$ cat config.mk
export PLATFORM = asap7
export DESIGN_NAME = hpu_alu_disp_flat
export DESIGN_NICKNAME = d
export VERILOG_FILES = /design/src/rtl/hpu_pkg.sv /design/src/rtl/hpu_alu_disp_if.sv /design/src/rtl/hpu_alu_disp.sv /design/src/flat_wrapper.sv
export SDC_FILE = /design/constraint.sdc
export NUM_CORES = 1
export LEC_CHECK = 0
export BUFFER_PORTS_ARGS = -buffer_cell BUFx4_ASAP7_75t_R
export CAP_MARGIN = 15
export CORE_MARGIN = 0.75
export CORE_UTILIZATION = 40
export CORNER = TC
export CTS_CLUSTER_DIAMETER = 25
export DETAILED_ROUTE_END_ITERATION = 6
export PLACE_DENSITY = 0.66
export SYNTH_ARGS = -nofsm -noshare
export SYNTH_HDL_FRONTEND = slang
export SYNTH_SLANG_ARGS = --single-unit
$ cat constraint.sdc
# times in ps, capacitances in fF
create_clock -name clk_i -period 475 [get_ports clk_i]
set_clock_uncertainty 5 [all_clocks]
set_input_delay 47.5 -clock clk_i [delete_from_list [all_inputs] [get_ports clk_i]]
set_output_delay 47.5 -clock clk_i [all_outputs]
set_load 3 [all_outputs]
$ cat src/rtl/hpu_pkg.sv
// hpu_pkg: shared types for the ALU dispatch path and the checkpoint kill rule used by the issue queues
package hpu_pkg;
  localparam int ALU_IQ_INDEX = 3;
  typedef logic [5:0] phy_idx_t;
  typedef logic [2:0] ckpt_t;
  typedef enum logic {FLY = 1'b0, READY = 1'b1} sr_status_e;
  typedef struct packed {
    logic     en;
    phy_idx_t rdst_index;
  } awake_index_t;
  typedef struct packed {
    logic  en;
    ckpt_t ckpt;
  } update_ckpt_t;
  typedef struct packed {
    logic [31:0] pc;
    logic [3:0]  op;
    phy_idx_t    phy_rd_index;
    phy_idx_t    phy_rs1_index;
    phy_idx_t    phy_rs2_index;
    ckpt_t       ckpt;
  } alu_inst_t;
  // An instruction is younger than the recovery point when its checkpoint lies in [rcov, prefetch] circularly
  function automatic logic chk_ckpt(input ckpt_t c, input ckpt_t r, input ckpt_t p);
    return ckpt_t'(c - r) <= ckpt_t'(p - r);
  endfunction
endpackage

$ cat src/rtl/hpu_alu_disp_if.sv
// hpu_alu_disp_if: ID-side, IQ-side, wakeup and recovery signals of the ALU dispatch stage
interface hpu_alu_disp_if;
  import hpu_pkg::*;
  logic                  flush_en_i;
  update_ckpt_t          ckpt_rcov_i;
  ckpt_t                 id__prefet_ckpt_i;
  alu_inst_t             id_disp__inst_i;
  sr_status_e            id_disp__rs1_ready_i;
  sr_status_e            id_disp__rs2_ready_i;
  logic                  id_disp__inst_vld_i;
  logic                  disp_id__inst_rdy_o;
  logic                  alu0_disp__inst_rdy_i;
  logic                  alu1_disp__inst_rdy_i;
  logic [ALU_IQ_INDEX:0] alu0_disp__left_size_i;
  logic [ALU_IQ_INDEX:0] alu1_disp__left_size_i;
  awake_index_t          alu0_iq__awake_i;
  awake_index_t          alu1_iq__awake_i;
  awake_index_t          mdu_iq__awake_i;
  awake_index_t          lsu_iq__awake_i;
  alu_inst_t             disp_alu__inst_o;
  sr_status_e            disp_alu__rs1_ready_o;
  sr_status_e            disp_alu__rs2_ready_o;
  logic                  disp_alu0__inst_vld_o;
  logic                  disp_alu1__inst_vld_o;
  logic [15:0]           disp__stall_cnt_o;
  modport slave (
    input  flush_en_i, ckpt_rcov_i, id__prefet_ckpt_i, id_disp__inst_i, id_disp__rs1_ready_i,
           id_disp__rs2_ready_i, id_disp__inst_vld_i, alu0_disp__inst_rdy_i, alu1_disp__inst_rdy_i,
           alu0_disp__left_size_i, alu1_disp__left_size_i, alu0_iq__awake_i, alu1_iq__awake_i,
           mdu_iq__awake_i, lsu_iq__awake_i,
    output disp_id__inst_rdy_o, disp_alu__inst_o, disp_alu__rs1_ready_o, disp_alu__rs2_ready_o,
           disp_alu0__inst_vld_o, disp_alu1__inst_vld_o, disp__stall_cnt_o
  );
  modport master (
    output flush_en_i, ckpt_rcov_i, id__prefet_ckpt_i, id_disp__inst_i, id_disp__rs1_ready_i,
           id_disp__rs2_ready_i, id_disp__inst_vld_i, alu0_disp__inst_rdy_i, alu1_disp__inst_rdy_i,
           alu0_disp__left_size_i, alu1_disp__left_size_i, alu0_iq__awake_i, alu1_iq__awake_i,
           mdu_iq__awake_i, lsu_iq__awake_i,
    input  disp_id__inst_rdy_o, disp_alu__inst_o, disp_alu__rs1_ready_o, disp_alu__rs2_ready_o,
           disp_alu0__inst_vld_o, disp_alu1__inst_vld_o, disp__stall_cnt_o
  );
endinterface

$ cat src/rtl/hpu_alu_disp.sv
// hpu_alu_disp: two-entry age-ordered dispatch buffer steering ALU instructions to the emptier issue queue
module hpu_alu_disp
  import hpu_pkg::*;
(
  input logic           clk_i,
  input logic           rst_i,
  hpu_alu_disp_if.slave bus
);
  alu_inst_t          r_inst [2];
  sr_status_e         r_rs1 [2];
  sr_status_e         r_rs2 [2];
  logic [1:0]         r_vld;
  logic [1:0]         r_cnt;
  logic               r_rr;
  logic [15:0]        r_stall;
  awake_index_t [3:0] w_aw;
  logic               w_rdy0, w_rdy1, w_kill_any, w_tie, w_sel1, w_disp, w_enq, w_stall;
  logic [1:0]         w_kill;
  sr_status_e         w_in_rs1, w_in_rs2;
  sr_status_e         w_wk_rs1 [2];
  sr_status_e         w_wk_rs2 [2];
  alu_inst_t          w_n_inst [2];
  sr_status_e         w_n_rs1 [2];
  sr_status_e         w_n_rs2 [2];
  logic [1:0]         w_n_vld, w_n_cnt;

  function automatic sr_status_e wake(input sr_status_e s, input phy_idx_t idx, input awake_index_t [3:0] aw);
    logic hit;
    hit = 1'b0;
    for (int k = 0; k < 4; k++) hit = hit | (aw[k].en && aw[k].rdst_index == idx);
    return hit ? READY : s;
  endfunction

  assign w_aw       = {bus.lsu_iq__awake_i, bus.mdu_iq__awake_i, bus.alu1_iq__awake_i, bus.alu0_iq__awake_i};
  assign w_rdy0     = bus.alu0_disp__inst_rdy_i;
  assign w_rdy1     = bus.alu1_disp__inst_rdy_i;
  assign w_kill_any = bus.flush_en_i || bus.ckpt_rcov_i.en;
  assign w_tie      = w_rdy0 && w_rdy1 && bus.alu0_disp__left_size_i == bus.alu1_disp__left_size_i;
  assign w_sel1     = (w_rdy0 && w_rdy1) ? (w_tie ? r_rr : bus.alu1_disp__left_size_i > bus.alu0_disp__left_size_i) : w_rdy1;
  assign w_disp     = r_vld[0] && !w_kill_any && (w_rdy0 || w_rdy1);
  assign w_enq      = bus.id_disp__inst_vld_i && r_cnt != 2'd2 && !w_kill_any;
  assign w_stall    = r_vld[0] && !w_kill_any && !w_rdy0 && !w_rdy1 && r_stall != 16'hffff;
  assign w_in_rs1   = wake(bus.id_disp__rs1_ready_i, bus.id_disp__inst_i.phy_rs1_index, w_aw);
  assign w_in_rs2   = wake(bus.id_disp__rs2_ready_i, bus.id_disp__inst_i.phy_rs2_index, w_aw);

  assign bus.disp_id__inst_rdy_o   = r_cnt != 2'd2;
  assign bus.disp_alu__inst_o      = r_inst[0];
  assign bus.disp_alu__rs1_ready_o = r_rs1[0];
  assign bus.disp_alu__rs2_ready_o = r_rs2[0];
  assign bus.disp_alu0__inst_vld_o = w_disp && !w_sel1;
  assign bus.disp_alu1__inst_vld_o = w_disp && w_sel1;
  assign bus.disp__stall_cnt_o     = r_stall;

  always_comb begin
    for (int i = 0; i < 2; i++) begin
      w_kill[i]   = r_vld[i] && chk_ckpt(r_inst[i].ckpt, bus.ckpt_rcov_i.ckpt, bus.id__prefet_ckpt_i);
      w_wk_rs1[i] = r_vld[i] ? wake(r_rs1[i], r_inst[i].phy_rs1_index, w_aw) : r_rs1[i];
      w_wk_rs2[i] = r_vld[i] ? wake(r_rs2[i], r_inst[i].phy_rs2_index, w_aw) : r_rs2[i];
    end
    w_n_inst = r_inst;
    w_n_rs1  = w_wk_rs1;
    w_n_rs2  = w_wk_rs2;
    w_n_vld  = r_vld;
    w_n_cnt  = r_cnt;
    if (bus.flush_en_i) begin
      w_n_vld = '0;
      w_n_cnt = '0;
    end else if (bus.ckpt_rcov_i.en) begin
      // A killed head takes everything younger with it
      w_n_vld[0] = r_vld[0] && !w_kill[0];
      w_n_vld[1] = w_n_vld[0] && r_vld[1] && !w_kill[1];
      w_n_cnt    = {1'b0, w_n_vld[0]} + {1'b0, w_n_vld[1]};
    end else begin
      if (w_disp) begin
        w_n_inst[0] = r_inst[1];
        w_n_rs1[0]  = w_wk_rs1[1];
        w_n_rs2[0]  = w_wk_rs2[1];
        w_n_vld     = {1'b0, r_vld[1]};
        w_n_cnt     = r_cnt - 2'd1;
      end
      if (w_enq) begin
        w_n_inst[w_n_cnt[0]] = bus.id_disp__inst_i;
        w_n_rs1[w_n_cnt[0]]  = w_in_rs1;
        w_n_rs2[w_n_cnt[0]]  = w_in_rs2;
        w_n_vld[w_n_cnt[0]]  = 1'b1;
        w_n_cnt              = w_n_cnt + 2'd1;
      end
    end
  end

  always_ff @(posedge clk_i or posedge rst_i) begin
    if (rst_i) begin
      r_inst  <= '{default: '0};
      r_rs1   <= '{default: FLY};
      r_rs2   <= '{default: FLY};
      r_vld   <= '0;
      r_cnt   <= '0;
      r_rr    <= 1'b0;
      r_stall <= '0;
    end else begin
      r_inst <= w_n_inst;
      r_rs1  <= w_n_rs1;
      r_rs2  <= w_n_rs2;
      r_vld  <= w_n_vld;
      r_cnt  <= w_n_cnt;
      if (w_disp && w_tie) r_rr <= !r_rr;
      if (w_stall) r_stall <= r_stall + 16'd1;
    end
  end
endmodule

$ cat src/flat_wrapper.sv
// flat-port wrapper written by rule: the top's interface ports become plain ports
module hpu_alu_disp_flat import hpu_pkg::*;
  (clk_i, rst_i, bus_flush_en_i, bus_ckpt_rcov_i, bus_id__prefet_ckpt_i, bus_id_disp__inst_i, bus_id_disp__rs1_ready_i, bus_id_disp__rs2_ready_i, bus_id_disp__inst_vld_i, bus_alu0_disp__inst_rdy_i, bus_alu1_disp__inst_rdy_i, bus_alu0_disp__left_size_i, bus_alu1_disp__left_size_i, bus_alu0_iq__awake_i, bus_alu1_iq__awake_i, bus_mdu_iq__awake_i, bus_lsu_iq__awake_i, bus_disp_id__inst_rdy_o, bus_disp_alu__inst_o, bus_disp_alu__rs1_ready_o, bus_disp_alu__rs2_ready_o, bus_disp_alu0__inst_vld_o, bus_disp_alu1__inst_vld_o, bus_disp__stall_cnt_o);
  hpu_alu_disp_if bus_i ();
  input logic clk_i;
  input logic rst_i;
  input wire logic [$bits(bus_i.flush_en_i)-1:0] bus_flush_en_i;
  input wire logic [$bits(bus_i.ckpt_rcov_i)-1:0] bus_ckpt_rcov_i;
  input wire logic [$bits(bus_i.id__prefet_ckpt_i)-1:0] bus_id__prefet_ckpt_i;
  input wire logic [$bits(bus_i.id_disp__inst_i)-1:0] bus_id_disp__inst_i;
  input wire logic [$bits(bus_i.id_disp__rs1_ready_i)-1:0] bus_id_disp__rs1_ready_i;
  input wire logic [$bits(bus_i.id_disp__rs2_ready_i)-1:0] bus_id_disp__rs2_ready_i;
  input wire logic [$bits(bus_i.id_disp__inst_vld_i)-1:0] bus_id_disp__inst_vld_i;
  input wire logic [$bits(bus_i.alu0_disp__inst_rdy_i)-1:0] bus_alu0_disp__inst_rdy_i;
  input wire logic [$bits(bus_i.alu1_disp__inst_rdy_i)-1:0] bus_alu1_disp__inst_rdy_i;
  input wire logic [$bits(bus_i.alu0_disp__left_size_i)-1:0] bus_alu0_disp__left_size_i;
  input wire logic [$bits(bus_i.alu1_disp__left_size_i)-1:0] bus_alu1_disp__left_size_i;
  input wire logic [$bits(bus_i.alu0_iq__awake_i)-1:0] bus_alu0_iq__awake_i;
  input wire logic [$bits(bus_i.alu1_iq__awake_i)-1:0] bus_alu1_iq__awake_i;
  input wire logic [$bits(bus_i.mdu_iq__awake_i)-1:0] bus_mdu_iq__awake_i;
  input wire logic [$bits(bus_i.lsu_iq__awake_i)-1:0] bus_lsu_iq__awake_i;
  output wire logic [$bits(bus_i.disp_id__inst_rdy_o)-1:0] bus_disp_id__inst_rdy_o;
  output wire logic [$bits(bus_i.disp_alu__inst_o)-1:0] bus_disp_alu__inst_o;
  output wire logic [$bits(bus_i.disp_alu__rs1_ready_o)-1:0] bus_disp_alu__rs1_ready_o;
  output wire logic [$bits(bus_i.disp_alu__rs2_ready_o)-1:0] bus_disp_alu__rs2_ready_o;
  output wire logic [$bits(bus_i.disp_alu0__inst_vld_o)-1:0] bus_disp_alu0__inst_vld_o;
  output wire logic [$bits(bus_i.disp_alu1__inst_vld_o)-1:0] bus_disp_alu1__inst_vld_o;
  output wire logic [$bits(bus_i.disp__stall_cnt_o)-1:0] bus_disp__stall_cnt_o;
  assign bus_i.flush_en_i = bus_flush_en_i;
  assign bus_i.ckpt_rcov_i = bus_ckpt_rcov_i;
  assign bus_i.id__prefet_ckpt_i = bus_id__prefet_ckpt_i;
  assign bus_i.id_disp__inst_i = bus_id_disp__inst_i;
  assign bus_i.id_disp__rs1_ready_i = bus_id_disp__rs1_ready_i;
  assign bus_i.id_disp__rs2_ready_i = bus_id_disp__rs2_ready_i;
  assign bus_i.id_disp__inst_vld_i = bus_id_disp__inst_vld_i;
  assign bus_i.alu0_disp__inst_rdy_i = bus_alu0_disp__inst_rdy_i;
  assign bus_i.alu1_disp__inst_rdy_i = bus_alu1_disp__inst_rdy_i;
  assign bus_i.alu0_disp__left_size_i = bus_alu0_disp__left_size_i;
  assign bus_i.alu1_disp__left_size_i = bus_alu1_disp__left_size_i;
  assign bus_i.alu0_iq__awake_i = bus_alu0_iq__awake_i;
  assign bus_i.alu1_iq__awake_i = bus_alu1_iq__awake_i;
  assign bus_i.mdu_iq__awake_i = bus_mdu_iq__awake_i;
  assign bus_i.lsu_iq__awake_i = bus_lsu_iq__awake_i;
  assign bus_disp_id__inst_rdy_o = bus_i.disp_id__inst_rdy_o;
  assign bus_disp_alu__inst_o = bus_i.disp_alu__inst_o;
  assign bus_disp_alu__rs1_ready_o = bus_i.disp_alu__rs1_ready_o;
  assign bus_disp_alu__rs2_ready_o = bus_i.disp_alu__rs2_ready_o;
  assign bus_disp_alu0__inst_vld_o = bus_i.disp_alu0__inst_vld_o;
  assign bus_disp_alu1__inst_vld_o = bus_i.disp_alu1__inst_vld_o;
  assign bus_disp__stall_cnt_o = bus_i.disp__stall_cnt_o;
  hpu_alu_disp u_core (.clk_i(clk_i), .rst_i(rst_i), .bus(bus_i));
endmodule
$ cat asap7_excerpts/config.mk
# From asap7/config.mk (excerpt)
# A value set with ?= is a default, which the design's own settings replace.
export DONT_USE_CELLS          = *x1p*_ASAP7* *xp*_ASAP7*
export DONT_USE_CELLS          += SDF* ICG*
export MIN_ROUTING_LAYER       ?= M2
export MIN_CLK_ROUTING_LAYER   ?= M4
export MAX_ROUTING_LAYER       ?= M7
$ cat asap7_excerpts/tech.lef
# From asap7/lef/asap7_tech_1x_201209.lef (excerpt)
LAYER M1
  TYPE ROUTING ;
  DIRECTION VERTICAL ;
  PITCH 0.036 ;
  WIDTH 0.018 ;
END M1
LAYER M2
  TYPE ROUTING ;
  DIRECTION HORIZONTAL ;
  WIDTH 0.018 ;
  PITCH 0.045 0.036 ;
END M2
LAYER M3
  TYPE ROUTING ;
  DIRECTION VERTICAL ;
  PITCH 0.036 ;
  WIDTH 0.018 ;
END M3
LAYER M4
  TYPE ROUTING ;
  DIRECTION HORIZONTAL ;
  PITCH 0.048 ;
  WIDTH 0.024 ;
END M4
LAYER M5
  TYPE ROUTING ;
  DIRECTION VERTICAL ;
  PITCH 0.048 ;
  WIDTH 0.024 ;
END M5
LAYER M6
  TYPE ROUTING ;
  DIRECTION HORIZONTAL ;
  PITCH 0.064 ;
  WIDTH 0.032 ;
END M6
LAYER M7
  TYPE ROUTING ;
  DIRECTION VERTICAL ;
  PITCH 0.064 ;
  WIDTH 0.032 ;
  TYPE ROUTING ;
  DIRECTION VERTICAL ;
END M7
# From asap7/lef/asap7sc7p5t_28_R_1x_220121a.lef (excerpt)
SITE asap7sc7p5t
  CLASS CORE ;
  SIZE 0.054 BY 0.270 ;
END asap7sc7p5t
$ cat asap7_excerpts/setRC.tcl
# From asap7/setRC.tcl (excerpt)
# kohm/um and fF/um, for estimates until the routed wires are extracted.
set_layer_rc -layer M2 -resistance 4.62311E-02 -capacitance 1.84542E-01
set_layer_rc -layer M3 -resistance 3.63251E-02 -capacitance 1.53955E-01
set_layer_rc -layer M4 -resistance 2.03083E-02 -capacitance 1.89434E-01
set_layer_rc -layer M5 -resistance 1.93005E-02 -capacitance 1.71593E-01
set_layer_rc -layer M6 -resistance 1.18619E-02 -capacitance 1.76146E-01
set_layer_rc -layer M7 -resistance 1.25311E-02 -capacitance 1.47030E-01
set_wire_rc -signal -resistance 3.23151E-02 -capacitance 1.73323E-01
set_wire_rc -clock -resistance 5.13971E-02 -capacitance 1.44549E-01
$ cat asap7_excerpts/cells.lib
/* Parts of the Liberty data used for synthesis and timing (excerpt, values as in the source).
   Cells: for some kinds of gate, the type with the most total area after synthesis of the first
   run. Some cells of the worst setup path after layout of the first run are included. Some of that
   path's arcs have their delay table, in full. The other tables are samples, cut to their first
   index points. All files have the units and conditions of the first. Everything else is left out.
   */
/* asap7/lib/NLDM/asap7sc7p5t_AO_RVT_TT_nldm_211120.lib.gz */
library (asap7sc7p5t_AO_RVT_TT_nldm_211120) {
  delay_model : table_lookup;
  capacitive_load_unit (1,ff);
  leakage_power_unit : "1pW";
  time_unit : "1ps";
  voltage_unit : "1V";
  nom_temperature : 25;
  nom_voltage : 0.7;
  operating_conditions (PVT_0P7V_25C) {
    process : 1;
    temperature : 25;
    voltage : 0.7;
  }
  cell (AOI211x1_ASAP7_75t_R) {
    area : 0.17496;
    leakage_power () {
      value : 89.8689;
    }
    pin (Y) {
      direction : output;
      function : "(!A1 * !B * !C) + (!A2 * !B * !C)";
    }
    pin (A1) {
      direction : input;
      capacitance : 0.821352;
    }
    pin (A2) {
      direction : input;
      capacitance : 0.905058;
    }
    pin (B) {
      direction : input;
      capacitance : 0.880672;
    }
    pin (C) {
      direction : input;
      capacitance : 0.96419;
    }
  }
}
/* asap7/lib/NLDM/asap7sc7p5t_INVBUF_RVT_TT_nldm_220122.lib.gz */
library (asap7sc7p5t_INVBUF_RVT_TT_nldm_211120) {
  cell (BUFx2_ASAP7_75t_R) {
    area : 0.0729;
    leakage_power () {
      value : 136.426;
    }
    pin (Y) {
      direction : output;
      function : "A";
    }
    pin (A) {
      direction : input;
      capacitance : 0.534279;
    }
  }
}
/* asap7/lib/NLDM/asap7sc7p5t_OA_RVT_TT_nldm_211120.lib.gz */
library (asap7sc7p5t_OA_RVT_TT_nldm_211120) {
  cell (OA21x2_ASAP7_75t_R) {
    area : 0.10206;
    leakage_power () {
      value : 177.822;
    }
    pin (Y) {
      direction : output;
      function : "(A1 * B) + (A2 * B)";
    }
    pin (A1) {
      direction : input;
      capacitance : 0.554684;
    }
    pin (A2) {
      direction : input;
      capacitance : 0.584891;
    }
    pin (B) {
      direction : input;
      capacitance : 0.572654;
    }
  }
}
/* asap7/lib/NLDM/asap7sc7p5t_SEQ_RVT_TT_nldm_220123.lib */
library (asap7sc7p5t_SEQ_RVT_TT_nldm_220123) {
  power_lut_template (passive_power_template_7x1) {
    variable_1 : input_transition_time;
  }
  cell (DFFASRHQNx1_ASAP7_75t_R) {
    area : 0.37908;
    leakage_power () {
      value : 288.555;
    }
    pin (QN) {
      direction : output;
      function : "IQN";
    }
    pin (CLK) {
      direction : input;
      capacitance : 0.462899;
      internal_power () {
        when : "(!D * !RESETN * !SETN * !QN)";
        rise_power (passive_power_template_7x1) {
          index_1 ("5, 10, 20");
          values ( \
            "0.267014, 0.264108, 0.259228" \
          );
        }
      }
    }
    pin (D) {
      direction : input;
      capacitance : 0.561679;
    }
    pin (RESETN) {
      direction : input;
      capacitance : 0.73979;
    }
    pin (SETN) {
      direction : input;
      capacitance : 1.07945;
    }
    ff (IQN,IQNN) {
      clear : "!SETN";
      clocked_on : "CLK";
      next_state : "!D";
      preset : "!RESETN";
    }
  }
}
/* asap7/lib/NLDM/asap7sc7p5t_SIMPLE_RVT_TT_nldm_211120.lib.gz */
library (asap7sc7p5t_SIMPLE_RVT_TT_nldm_211120) {
  lu_table_template (delay_template_7x7_x1) {
    variable_1 : input_net_transition;
    variable_2 : total_output_net_capacitance;
  }
  cell (AND2x4_ASAP7_75t_R) {
    area : 0.1458;
    pin (Y) {
      direction : output;
      function : "(A * B)";
      timing () {
        related_pin : "B";
        timing_sense : positive_unate;
        timing_type : combinational;
        cell_rise (delay_template_7x7_x1) {
          index_1 ("5, 10, 20, 40, 80, 160, 320");
          index_2 ("2.88, 5.76, 11.52, 23.04, 46.08, 92.16, 184.32");
          values ( \
            "18.6756, 22.2682, 28.5449, 40.2857, 63.2685, 109.031, 200.424", \
            "20.1789, 23.7591, 30.0405, 41.7883, 64.7817, 110.548, 201.936", \
            "23.3771, 26.9482, 33.2286, 44.9868, 67.9941, 113.772, 205.17", \
            "28.2726, 31.9331, 38.3142, 50.109, 73.11, 118.879, 210.289", \
            "34.775, 38.4717, 44.768, 56.6828, 79.77, 125.643, 216.998", \
            "43.2358, 47.1337, 53.5716, 65.3114, 88.4222, 134.665, 225.958", \
            "53.4335, 57.8262, 64.5998, 76.3532, 99.2799, 145.099, 236.736" \
          );
        }
      }
    }
    pin (A) {
      direction : input;
      capacitance : 1.02282;
    }
    pin (B) {
      direction : input;
      capacitance : 0.986417;
    }
  }
  cell (NOR3x2_ASAP7_75t_R) {
    area : 0.2916;
    pin (Y) {
      direction : output;
      function : "(!A * !B * !C)";
      timing () {
        related_pin : "A";
        timing_sense : negative_unate;
        timing_type : combinational;
        cell_rise (delay_template_7x7_x1) {
          index_1 ("5, 10, 20, 40, 80, 160, 320");
          index_2 ("1.44, 2.88, 5.76, 11.52, 23.04, 46.08, 92.16");
          values ( \
            "9.39377, 12.4112, 18.2357, 29.7047, 52.5019, 98.0184, 188.975", \
            "10.735, 13.7365, 19.7072, 31.107, 53.8959, 99.4047, 190.357", \
            "13.273, 16.7221, 22.5964, 34.2082, 56.9931, 102.504, 193.557", \
            "16.3687, 20.843, 28.2476, 40.1291, 63.0134, 108.242, 199.234", \
            "20.2574, 26.3064, 35.9364, 51.3083, 75.4647, 120.87, 211.633", \
            "24.9381, 32.7144, 45.5261, 65.892, 97.5331, 146.521, 236.61", \
            "29.8462, 40.1287, 56.8195, 84.0302, 125.856, 189.299, 288.251" \
          );
        }
      }
    }
    pin (A) {
      direction : input;
      capacitance : 2.66285;
    }
    pin (B) {
      direction : input;
      capacitance : 2.60414;
    }
    pin (C) {
      direction : input;
      capacitance : 2.40228;
    }
  }
  cell (XOR2x2_ASAP7_75t_R) {
    area : 0.16038;
    leakage_power () {
      value : 239.295;
    }
    pin (Y) {
      direction : output;
      function : "(A * !B) + (!A * B)";
    }
    pin (A) {
      direction : input;
      capacitance : 0.920837;
    }
    pin (B) {
      direction : input;
      capacitance : 0.972031;
    }
  }
}
* Yosys cells after proc, flatten, opt, wreduce, memory -nomap -nowiden
Cells that the tools add are included. W data, S select, Z words.
Word-level totals: input port bits 108, register bits 139, word-level logic and storage cells 186
Cells by class: order comparisons 7, add/subtract/negate cells 7, reduce and logical (&&, ||, !) cells 54, multiplexer cells 49, bitwise operators 22, equal/unequal tests 27
Operators with widths (count):
- $mux W57 | 4
- $eq A6 B6 Y1 | 24
- $bwmux W114 | 1
- $mux W114 | 1
- $demux W57 S1 | 1
- $logic_and A1 B1 Y1 | 43
- $mux W2 | 18
- $mux W1 | 20
- $or A1 B1 Y1 | 18
- $add A16 B1 Y16 const B | 1
- $ne A16 B16 Y1 const B | 1
- $sub A3 B3 Y3 | 3
- $logic_not A1 Y1 | 7
- $le A3 B3 Y1 | 2
- $bwmux W2 | 2
- $eq A4 B4 Y1 | 1
- $gt A4 B4 Y1 | 1
- $reduce_and A3 Y1 | 1
- $add A1 B1 Y2 | 1
- $add A2 B1 Y2 const B | 1
- $demux W1 S1 | 2
- $ge A2 B2 Y1 const B | 1
- $logic_or A1 B1 Y1 | 2
- $lt A1 B2 Y1 const B | 1
- other kinds (8) | 9

* Logic depth before layout (Yosys ltp)
Gate-level depths: netlist of the first run.
depth after elaboration 16, mapped depth 8, depth with buffers taken out 8

* Least setup slack after synthesis of the first run
No wires, ideal clock.
path kind register to register, from register u_core.r_stall[8] (netlist: u_core.bus.disp__stall_cnt_o[8]), to register u_core.r_stall[5] (netlist: u_core.bus.disp__stall_cnt_o[5]), stages on the path, launching flop included 7, setup slack 166.1 ps, setup time 28.0 ps, arrival time 275.9 ps, required time 442.0 ps, path through DFFASRHQNx1 -> OR4x1 -> OR4x1 -> OAI21x1 -> OR2x2 -> OR3x2 -> XNOR2x1
Between the ends: word-level cells in the longest chain between the ends 2
RTL lines:
- start, declared | RTL line hpu_alu_disp.sv:15 | logic [15:0] r_stall;
- start signal, assigned | RTL line hpu_alu_disp.sv:107 | if (w_stall) r_stall <= r_stall + 16'd1;
- $ne A16 B16 Y1 | RTL line hpu_alu_disp.sv:42 | assign w_stall = r_vld[0] && !w_kill_any && !w_rdy0 && !w_rdy1 && r_stall != 16'hffff;
- $logic_and A1 B1 Y1 | RTL line hpu_alu_disp.sv:42
No other way between the ends. A chain may end at the register's enable or synchronous reset.

* Worst setup path after layout of the first run
from register u_core.r_vld[0], to output bus_disp_alu1__inst_vld_o
Between the ends: word-level cells in the longest chain between the ends 3
RTL lines:
- start, declared | RTL line hpu_alu_disp.sv:12 | logic [1:0] r_vld;
- start signal, assigned | RTL line hpu_alu_disp.sv:104 | r_vld <= w_n_vld;
- $logic_and A1 B1 Y1 (2 in a row) | RTL line hpu_alu_disp.sv:40 | assign w_disp = r_vld[0] && !w_kill_any && (w_rdy0 || w_rdy1);
- $logic_and A1 B1 Y1 | RTL line hpu_alu_disp.sv:51 | assign bus.disp_alu1__inst_vld_o = w_disp && w_sel1;
- end, declared | RTL line flat_wrapper.sv:27 | output wire logic [$bits(bus_i.disp_alu1__inst_vld_o)-1:0] bus_disp_alu1__inst_vld_o;
No other way between the ends.

* The excerpt's cells in the synthesized netlist of the first run
Instances and area:
- DFFASRHQNx1 | count 139, area of all instances 52.692 µm²
- XOR2x2 | count 96, area of all instances 15.396 µm²
- AOI211x1 | count 57, area of all instances 9.973 µm²
- BUFx2 | count 126, area of all instances 9.185 µm²
- OA21x2 | count 64, area of all instances 6.532 µm²
- NOR3x2 | count 1, area of all instances 0.292 µm²
- AND2x4 | count 1, area of all instances 0.146 µm²
- types not in the excerpt (29) | count 506, area of all instances 47.633 µm²
- all cells | count 990, area of all instances 141.849 µm²

* Slew, load and delay along the final worst setup path of the first run
With extracted wires. A load is pins plus wire; the timer also models wire resistance, so a delay can differ from the table's value at that load.
Start of the path: path kind register to output, launch clock arrival 84.3 ps
Arcs:
- DFFASRHQNx1 | pins CLK->QN, edges rise->fall, wire delay to the input 0.0 ps, input slew 14.5 ps, load 5.88 fF, arc delay 84.0 ps, arrival at the output 168.3 ps
- NOR3x2 | pins A->Y, edges fall->rise, wire delay to the input 0.6 ps, input slew 58.7 ps, load 4.34 fF, arc delay 27.5 ps, arrival at the output 196.4 ps
- AND2x4 | pins B->Y, edges rise->rise, wire delay to the input 0.3 ps, input slew 37.7 ps, load 32.04 fF, arc delay 51.6 ps, arrival at the output 248.3 ps
- BUFx3 | pins A->Y, edges rise->rise, wire delay to the input 4.0 ps, input slew 84.7 ps, load 38.97 fF, arc delay 78.5 ps, arrival at the output 330.8 ps
- AND2x2 | pins A->Y, edges rise->rise, wire delay to the input 6.0 ps, input slew 130.9 ps, load 0.60 fF, arc delay 34.9 ps, arrival at the output 371.7 ps
- BUFx4 | pins A->Y, edges rise->rise, wire delay to the input 0.0 ps, input slew 11.2 ps, load 3.14 fF, arc delay 26.1 ps, arrival at the output 397.8 ps
At the end point: arrival time 398.1 ps, required time 422.5 ps, setup slack 24.4 ps

==> results.md, run 1 <==
• finished clean — result of the run
• 2 — Max Root-Sink Buffers
• 8.93% — overall track demand over capacity in global routing
• 2.11 microns — post-detailed-route wirelength per cell
• 37.1% — area share of the leading cell type in the synthesized netlist
• 15 ps — clock slew at the register clock pins of the worst setup and hold paths
• output port — CP endpoint kind
• 0 — endpoints failing setup
• u_core.r_vld[0] — FF-to-FF Start
• DFFASRHQNx1_ASAP7_75t_R — Synth area leader
• 142 sq um — mapped cell area
• 1412 — number of nets in the finished design
• in2reg — worst hold-check path type
• 0 — DRT antenna net count
• 36.0% — sequential share of power
• 73.8 sq um — footprint of the multi-input gates
• 1315 — count of placed standard cells including taps
• 4 — H-tree level count
• 3070 microns — total wirelength of the detailed-routed design
• 139 x DFFASRHQNx1_ASAP7_75t_R, 126 x BUFx2_ASAP7_75t_R, 96 x XOR2x2_ASAP7_75t_R — ranking of synthesized cells by instance count
• 350 sq um — floorplan core area
• 69 — standard-cell row count
• 4660 microns — wire length of the first global-routing pass
• 0 — Slew Limit Fails
• 77.3 ps — Placement Setup Slack
• 31.1% — fraction of power spent switching nets
• 0 — hold violation count in the final report
• 34 — maximum fanout along the worst path
• DFFASRHQNx1_ASAP7_75t_R 37%, XOR2x2_ASAP7_75t_R 11%, XNOR2x2_ASAP7_75t_R 7.3%, AOI211x1_ASAP7_75t_R 7.0%, BUFx2_ASAP7_75t_R 6.5% — largest cells by area after synthesis
• 84 ps — delay of the slowest critical-path stage
• 0 — Inserted Diodes
• 9797 — number of vias in the routed layout
• reg2out — worst setup path category
• 63 ps — register-to-register path setup slack
• bus_disp_alu1__inst_vld_o — capture point of the critical path
• NOR3x2 > AND2x4 > BUFx3 > AND2x2 > BUFx4 — crit path cell chain
• 23.3% — Slew HR
• 1452 — post-route non-filler standard cell count
• u_core.r_vld[0] — beginning of the critical path
• DFFASRHQNx1_ASAP7_75t_R — most common cell in the synthesized netlist
• 423 ps — data required time of the critical path
• register — startpoint type of the worst setup path
• 2160 microns — detailed placement HPWL
• 129 nW — leakage power figure
• 5.72 ps — Hold Slack
• 100% — Synth async-reset ratio
• 185 — number of port buffers
• DFFASRHQNx1_ASAP7_75t_R — leading register cell type out of synthesis
• 84 ps — clock insertion delay at the later pin of the skew report
• 7 — Reg2Reg Depth
• 245 ps — measured slew at the worst slew-check pin
• 451 ps — final worst path period need
• 49.6% — utilization of the core after routing
• 17 — CTS Buf Count
• 1730 — layout filler cell count
• 0 — number of DRC violations after detailed routing
• 398 ps — Arr. time, crit path
• 8390 mW/mm^2 — PD cells
• 0 — max-capacitance violation count
• 139 — Clock Sinks
• 24.4 ps — fin worst setup slack
• 40.5% — initial core utilization
• 2220 MHz — maximum clock frequency
• 92 — maximum number of pins on one net before global-route repair
• no — setup repair after global routing missed its margin
• 0.561 — routability congestion estimate from global placement
• 24.4% — clock network power share
• 0.143 sq um — mean post-synth cell area
• BUFx4_ASAP7_75t_R — cell at the root of the clock tree
• 0 ps — setup TNS after final layout
• 8968 — number of global-route vias before repair
• 94.9% — final critical-path share of the clock period
• 203 — initial drt markers
• 990 — number of instances in the synthesized netlist
• u_core.bus.disp_alu__inst_o[53] — R2R Path End
• 22.5% — Area Overhead vs Synth
• 0 — number of instances resized during post-cts repair
• 139 — flop and latch count out of synthesis
• 1 — Synth warnings
• 186 — I/O Pins
• 39.6% — relative contribution of combinational cells to total power
• 6.75 — DR vias/cell
• 49.2% — share of cells above drive strength 1
• 20.3 microns — die width
• DFFASRHQNx1_ASAP7_75t_R — slowest cell on the critical path
• 1.00 mW — design internal power
• 36 — Yosys cell types
• 52.7 sq um — Sequential Area
• 0.453 mW — switching power total
• done — clock tree from TritonCTS
• 20.3 microns — chip height
• 413 sq um — Die Outline Area
• 4 — number of detailed-route iterations in the first pass
• 2.85 mV — Peak VDD IR
• 0 — leftover overflow at the end of global routing
• 37.1% — sequential area share after synthesis
[registers in the layout, indices dropped and copies added, names as in the netlist]
register and flops:
u_core.bus.disp_alu__inst_o 57, u_core.r_inst 57, u_core.r_rs1 1, u_core.r_rs2 1, u_core.r_vld 2, u_core.r_rr 1, u_core.bus.disp_alu__rs1_ready_o 1, u_core.bus.disp_alu__rs2_ready_o 1
u_core.bus.disp__stall_cnt_o 16, u_core.r_cnt 2
[logic make-up (layout without fill, tap and decap cells)]
logic type | after synthesis | count (layout) | share of synthesized area, %
xor+xnor | 163 | 163 | 18.4
buf+inv | 239 | 425 | 10.8
compound gates | 209 | 209 | 17.6
flops | 139 | 139 | 37.1
other cells | 1 | 139 | 0.0308
simple gates | 231 | 231 | 15.1
fa+ha+maj | 8 | 8 | 0.894
[critical path, delay by kind of cell, from the launching register on]
kind                   cells  cell delay [ps]
buffers and inverters      2              105
AND/OR/NAND/NOR            3              114
flip-flops                 1               84
[per-layer routing]
metal	share of wire, %	up-vias	global-route usage (%)	wire, microns
M6	0	0	0	0
M4	10	140	2.80	312
M1	-	3632	-	-
M5	4.2	0	2.84	128
M3	47	567	17.3	1460
M2	38	5458	21.0	1170
M7	0	-	0	0
[how the worst min path moves through the flow]
stage          slack, ps                               end                              from  depth (start not counted)
3_5_place_dp          59  u_core.bus.disp__stall_cnt_o[13]  u_core.bus.disp__stall_cnt_o[13]                          1
3_3_place_gp          60  u_core.bus.disp__stall_cnt_o[13]  u_core.bus.disp__stall_cnt_o[13]                          1
6_report               6                   u_core.r_vld[1]                bus_ckpt_rcov_i[3]                          3
2_1_floorplan         50    u_core.bus.disp_alu__inst_o[0]            bus_id_disp__inst_i[0]                          1
5_1_grt              0.1   u_core.bus.disp_alu__inst_o[15]           bus_id_disp__inst_i[15]                          3
4_1_cts             0.05   u_core.bus.disp_alu__inst_o[35]           bus_id_disp__inst_i[35]                          3
[what timing repair did]
action,in CTS,in global routing
setup buffers,0,0
hold endpoints to repair,114,55
hold buffers,63,42
[through the flow]
step | cell area (sq um) | power, mW
3_5_place_dp | 161 | 1.09
2_1_floorplan | 148 | 1.01
4_1_cts | 171 | 1.46
3_3_place_gp | 161 | 1.09
6_report | 174 | 1.46
5_1_grt | 174 | 1.51
[power by group through the flow]
stage	Sequential (mW)	Combinational, mW	Clock [mW]
floorplan	0.496	0.512	0
global placement	0.530	0.560	0
detailed placement	0.531	0.564	0
CTS	0.525	0.574	0.360
global route	0.531	0.604	0.371
finish	0.524	0.578	0.355
[layout by cell type, fill, tap and decap left out, types with 5 or more instances in the layout]
cell and n:
BUFx8_ASAP7_75t_R 5, AND4x1_ASAP7_75t_R 43, AOI211x1_ASAP7_75t_R 57, DFFASRHQNx1_ASAP7_75t_R 139, AO21x1_ASAP7_75t_R 69, BUFx2_ASAP7_75t_R 105, BUFx4_ASAP7_75t_R 186, NOR2x1_ASAP7_75t_R 10
OR4x1_ASAP7_75t_R 7, AND2x2_ASAP7_75t_R 65, XOR2x2_ASAP7_75t_R 96, NAND2x1_ASAP7_75t_R 66, BUFx10_ASAP7_75t_R 19, OA21x2_ASAP7_75t_R 64, INVx1_ASAP7_75t_R 92, XNOR2x2_ASAP7_75t_R 65
OR2x2_ASAP7_75t_R 10, BUFx3_ASAP7_75t_R 7, MAJx2_ASAP7_75t_R 5, TIEHIx1_ASAP7_75t_R 139, OAI21x1_ASAP7_75t_R 7, AND3x1_ASAP7_75t_R 12, OR3x1_ASAP7_75t_R 10
[final cells by class]
class,instances,area share (%)
Clock buffer,25,2.79
Clock inverter,7,0.344
Inverter,93,2.37
Multi-Input combinational cell,611,42.5
Sequential cell,139,30.3
Tap cell,138,2.32
Tie cell,139,3.50
Timing Repair Buffer,300,15.9
No activity file was read; power rests on OpenSTA's default activity.
==> run 2, diff against run 1 <==
Settings changed: GPL_TIMING_DRIVEN set to 0, MAX_ROUTING_LAYER set to M5, SLEW_MARGIN set to 5.
==> run 2 against run 1 <==
  * Worst setup slack improved by 12 ps
  * Via count rose by 3.4%
  * Sequential power fell by 5.0%
  * Sequential cell count did not move
  * Highest routed layer unchanged
  * Cell area rose by 4.6%
  * Core utilization rose by 2.3 points
  * Clock power fell by 6.8%
  * Global-route usage rose by 3.5 points
  * Die area did not move
==> results.md, run 2 (synthesis results as in run 1) <==
• 6.47 — DR vias/cell
• 2 — Max Root-Sink Buffers
• 20.3 microns — die width
• output port — CP endpoint kind
• 423 ps — data required time of the critical path
• 1525 — number of nets in the finished design
• 7 — Reg2Reg Depth
• 0 — number of instances resized during post-cts repair
• 81 — hold-fix buffer count after cts
• 3.77 ps — Hold Slack
• 4960 microns — wire length of the first global-routing pass
• 141 ps — measured slew at the worst slew-check pin
• finished clean — result of the run
• 2.08 microns — post-detailed-route wirelength per cell
• 10100 — number of vias in the routed layout
• M2 — most utilized layer in the global route result
• 92.4% — final critical-path share of the clock period
• 3260 microns — total wirelength of the detailed-routed design
• in2async — worst hold-check path type
• 0 — max-capacitance violation count
• 85 ps — clock insertion delay at the later pin of the skew report
• 2.45% — M4 routing resource usage after global routing
• BUFx4_ASAP7_75t_R — cell at the root of the clock tree
• 0 — hold violation count in the final report
• 4 — number of detailed-route iterations in the first pass
• 0 — Slew Limit Fails
• 0 ps — setup TNS after final layout
• reg2out — worst setup path category
• 22.7% — M2 routing resource usage after global routing
• 10 — maximum fanout along the worst path
• 53.2% — share of cells above drive strength 1
• 9462 — number of global-route vias before repair
• 413 sq um — Die Outline Area
• 1824 — layout filler cell count
• 0.620 — routability congestion estimate from global placement
• 0 — setup bufs post-CTS
• 186 — I/O Pins
• 0 — endpoints failing setup
• 12.5% — overall track demand over capacity in global routing
• 20.3 microns — chip height
• 2280 MHz — maximum clock frequency
• 0 — Inserted Diodes
• 19.1% — M3 track utilization from global routing
• 69 — standard-cell row count
• 439 ps — final worst path period need
• 2380 microns — detailed placement HPWL
• 0 — leftover overflow at the end of global routing
• 242 x BUFx2_ASAP7_75t_R, 150 x BUFx4_ASAP7_75t_R, 139 x DFFASRHQNx1_ASAP7_75t_R, 139 x TIEHIx1_ASAP7_75t_R, 96 x XOR2x2_ASAP7_75t_R — commonest cells after routing, fill and taps aside
• 149 — number of port buffers
• 52 — maximum number of pins on one net before global-route repair
• 51.9% — utilization of the core after routing
• 28.1% — Area Overhead vs Synth
• 16 ps — clock slew at the register clock pins of the worst setup and hold paths
• 40.5% — initial core utilization
• 139 — Clock Sinks
• 55.9% — Slew HR
• u_core.r_inst[24] — R2R Path End
• 0 — DRT antenna net count
• u_core.r_vld[0] — FF-to-FF Start
• BUFx2_ASAP7_75t_R — most common cell after layout, fill and taps aside
• 0 — number of DRC violations after detailed routing
• 196 — initial drt markers
• no — setup repair after global routing missed its margin
• 139 nW — leakage power figure
• 140 ps — register-to-register path setup slack
• register — startpoint type of the worst setup path
• 4 — H-tree level count
• 2.40 mV — Peak VDD IR
• 8170 mW/mm^2 — PD cells
• 17 — CTS Buf Count
• 350 sq um — floorplan core area
• done — clock tree from TritonCTS
• 387 ps — Arr. time, crit path
## run 2: routing by layer
metal / routed length (microns) / vias to the layer above
M5: 108 / 0
M7: 0 / -
M4: 294 / 116
M6: 0 / 0
M2: 1270 / 5623
M3: 1580 / 536
M1: - / 3858
## run 2: how the worst max path moves through the flow
stage | startpoint | endpoint | slack (ps) | cells after the start
floorplan | rst_i | u_core.bus.disp__stall_cnt_o[0] | 47 | 1
CTS | u_core.r_vld[0] | bus_disp_alu1__inst_vld_o | 30 | 6
detailed placement | u_core.r_vld[0] | bus_disp_alu1__inst_vld_o | 123 | 6
global placement | rst_i | u_core.bus.disp_alu__inst_o[34] | -97 | 2
finish | u_core.r_vld[0] | bus_disp_alu1__inst_vld_o | 36 | 6
global route | u_core.r_vld[0] | bus_disp_alu1__inst_vld_o | 17 | 6
## run 2: where the power goes
part	switching [mW]	internal (mW)	total, mW
sequential	0.0678	0.430	0.498
clock	0.149	0.182	0.331
combinational	0.256	0.399	0.655
total	0.473	1.01	1.48
## run 2: stage by stage
step,instance area (sq um),instances,power [mW],worst slack (ps)
4_1_cts,179,1530,1.49,30.2
3_5_place_dp,168,1417,1.14,123
3_3_place_gp,167,1415,1.14,-96.6
6_report,182,1565,1.48,36.0
5_1_grt,182,1565,1.54,16.7
2_1_floorplan,148,1128,1.01,46.9
## run 2: cell type report
cell class / count / area, sq um / area share (%)
buffer: 146 / 11.2 / 6.18
clock buffer: 20 / 3.92 / 2.16
clock inverter: 12 / 1.27 / 0.698
inverter: 93 / 4.11 / 2.26
multi-input combinational: 611 / 73.8 / 40.6
sequential: 139 / 52.7 / 29.0
tap: 138 / 4.02 / 2.21
tie: 139 / 6.08 / 3.35
timing repair buffer: 267 / 24.5 / 13.5
## run 2: worst max-delay path, stage by stage, from the launching register on
cell and delay [ps]:
DFFASRHQNx1_ASAP7_75t_R 83, NOR3x2_ASAP7_75t_R 31, AND2x4_ASAP7_75t_R 32, BUFx2_ASAP7_75t_R 40, BUFx2_ASAP7_75t_R 49, AND2x2_ASAP7_75t_R 32, BUFx4_ASAP7_75t_R 28
==> run 3, diff against run 2 <==
Settings changed: CORE_UTILIZATION 40 to 57, PLACE_DENSITY 0.66 to 0.86.
Clock period 475 ps to 517 ps, I/O delays scaled along.
==> run 3 against run 2 <==
  * Power down 6.9%
  * Wire length shrank 4.1%
  * Register-to-register slack better by 44 ps
  * Largest cell class unchanged
  * Sequential share of layout area increased by 0.47 points
  * Count of clock-buffer cells in the layout fell by 2
==> results.md, run 3 (synthesis results as in run 1) <==
• 10200 — number of vias in the routed layout
• DFFASRHQNx1_ASAP7_75t_R — slowest cell on the critical path
• 136 nW — leakage power figure
• 59 — maximum number of pins on one net before global-route repair
• 4 — number of detailed-route iterations in the first pass
• 51.5% — share of cells above drive strength 1
• 85 ps — clock insertion delay at the later pin of the skew report
• 0 — DRT antenna net count
• 0 — max-capacitance violation count
• 84.6% — final critical-path share of the clock period
• buffers and inverters — critical path's top delay family
• 2 — Max Root-Sink Buffers
• 3120 microns — total wirelength of the detailed-routed design
• in2reg — worst hold-check path type
• 73.3% — Slew HR
• 4.73 ps — Hold Slack
• 9702 — number of global-route vias before repair
• 0 — setup bufs post-CTS
• no — setup repair after global routing missed its margin
• 0 — number of DRC violations after detailed routing
• done — clock tree from TritonCTS
• 438 ps — final worst path period need
• 381 ps — Arr. time, crit path
• 186 — I/O Pins
• 79.4 ps — fin worst setup slack
• 83 ps — delay of the slowest critical-path stage
• 172 ps — Placement Setup Slack
• 0 — Slew Limit Fails
• 298 sq um — Die Outline Area
• register — startpoint type of the worst setup path
• 17 — CTS Buf Count
• 139 — Clock Sinks
• output port — CP endpoint kind
• 149 — number of port buffers
• 58 — standard-cell row count
• 3 — Critical path buffers and inverters
• 191 x BUFx2_ASAP7_75t_R, 150 x BUFx4_ASAP7_75t_R, 139 x DFFASRHQNx1_ASAP7_75t_R, 139 x TIEHIx1_ASAP7_75t_R, 96 x XOR2x2_ASAP7_75t_R — commonest cells after routing, fill and taps aside
• 2330 microns — detailed placement HPWL
• reg2out — worst setup path category
• 4920 microns — wire length of the first global-routing pass
• 1474 — number of nets in the finished design
• 1090 — layout filler cell count
• BUFx2_ASAP7_75t_R — most common cell after layout, fill and taps aside
• 85.5 ps — measured slew at the worst slew-check pin
• 6.84 — DR vias/cell
• 72.4% — utilization of the core after routing
• 57.4% — initial core utilization
• 167 sq um — placed cell area
• 3.17 mV — Peak VDD IR
• 17.3 microns — die width
• finished clean — result of the run
• 4 — H-tree level count
• 17.3 microns — chip height
• 179 sq um — final instance area
• 0 — endpoints failing setup
• 26.0% — Area Overhead vs Synth
• BUFx2_ASAP7_75t_R — most repeated library cell on the critical path
• 10 — maximum fanout along the worst path
• 18 ps — clock slew at the register clock pins of the worst setup and hold paths
• 0 — hold violation count in the final report
• 58 — hold-fix buffer count after cts
• 0 — leftover overflow at the end of global routing
• 0.668 — routability congestion estimate from global placement
• NOR3x2 > AND2x4 > BUFx2 > BUFx2 > AND2x2 > BUFx4 — crit path cell chain
• 0 — number of instances resized during post-cts repair
• 7730 mW/mm^2 — PD cells
• 0 — Inserted Diodes
• 2.09 microns — post-detailed-route wirelength per cell
• 143 — initial drt markers
• 16.8% — overall track demand over capacity in global routing
• 247 sq um — floorplan core area
• BUFx4_ASAP7_75t_R — cell at the root of the clock tree
• 460 ps — data required time of the critical path
• 2290 MHz — maximum clock frequency
run 3: cell types whose count changed in the layout (fill, tap and decap cells not counted), sizes merged:
cell / previous run / this run
INV: 104 / 100
BUF: 433 / 380
CKINVDC: 1 / 7
run 3: report_power, final:
part,switching [mW],total (mW),internal [mW]
combinational,0.239,0.602,0.362
clock,0.159,0.323,0.164
sequential,0.0636,0.458,0.394
total,0.462,1.38,0.920
run 3: cell type report:
type / instances / area (sq um) / share of cell area (%)
plain buffers: 146 / 11.2 / 6.28
clock buffers: 18 / 3.54 / 1.98
clock inverters: 14 / 3.09 / 1.73
inverters: 93 / 4.11 / 2.30
multi-input cells: 611 / 73.8 / 41.3
flip-flops and latches: 139 / 52.7 / 29.5
well taps: 116 / 3.38 / 1.89
tie cells: 139 / 6.08 / 3.40
repair buffers: 216 / 20.8 / 11.6
run 3: path summary, 6_finish.rpt:
kind,from,end,cells past startpoint,slack [ps]
worst max-delay path,u_core.r_vld[0],bus_disp_alu1__inst_vld_o,6,79
max in group asynchronous,rst_i,u_core.bus.disp__stall_cnt_o[4],5,399
worst max register to register,u_core.r_vld[0],u_core.bus.disp_alu__inst_o[24],8,184
worst min register to register,u_core.bus.disp__stall_cnt_o[13],u_core.bus.disp__stall_cnt_o[13],1,59
worst min-delay path,bus_id_disp__inst_i[44],u_core.bus.disp_alu__inst_o[44],3,5
min in group asynchronous,rst_i,u_core.bus.disp_alu__inst_o[38],4,13
run 3: routing by layer:
metal	wire length [microns]	vias up	part of all wire [%]	track usage [%]
M3	1580	776	51	26.9
M6	0	0	0	-
M2	1050	5565	34	29.4
M4	400	115	13	3.57
M5	91	0	2.9	3.13
M1	-	3755	-	-
M7	0	-	0	-
run 3: stage by stage:
stage	TNS (ps)	power, mW	cells
5_1_grt	0	1.42	1492
2_1_floorplan	0	0.927	1128
4_1_cts	0	1.38	1485
3_3_place_gp	-3280	1.04	1393
3_5_place_dp	0	1.05	1395
6_report	0	1.38	1492
run 3: worst min-delay path: stages:
cell and delay [ps]:
BUFx2_ASAP7_75t_R 15, BUFx4_ASAP7_75t_R 24, AO21x1_ASAP7_75t_R 20
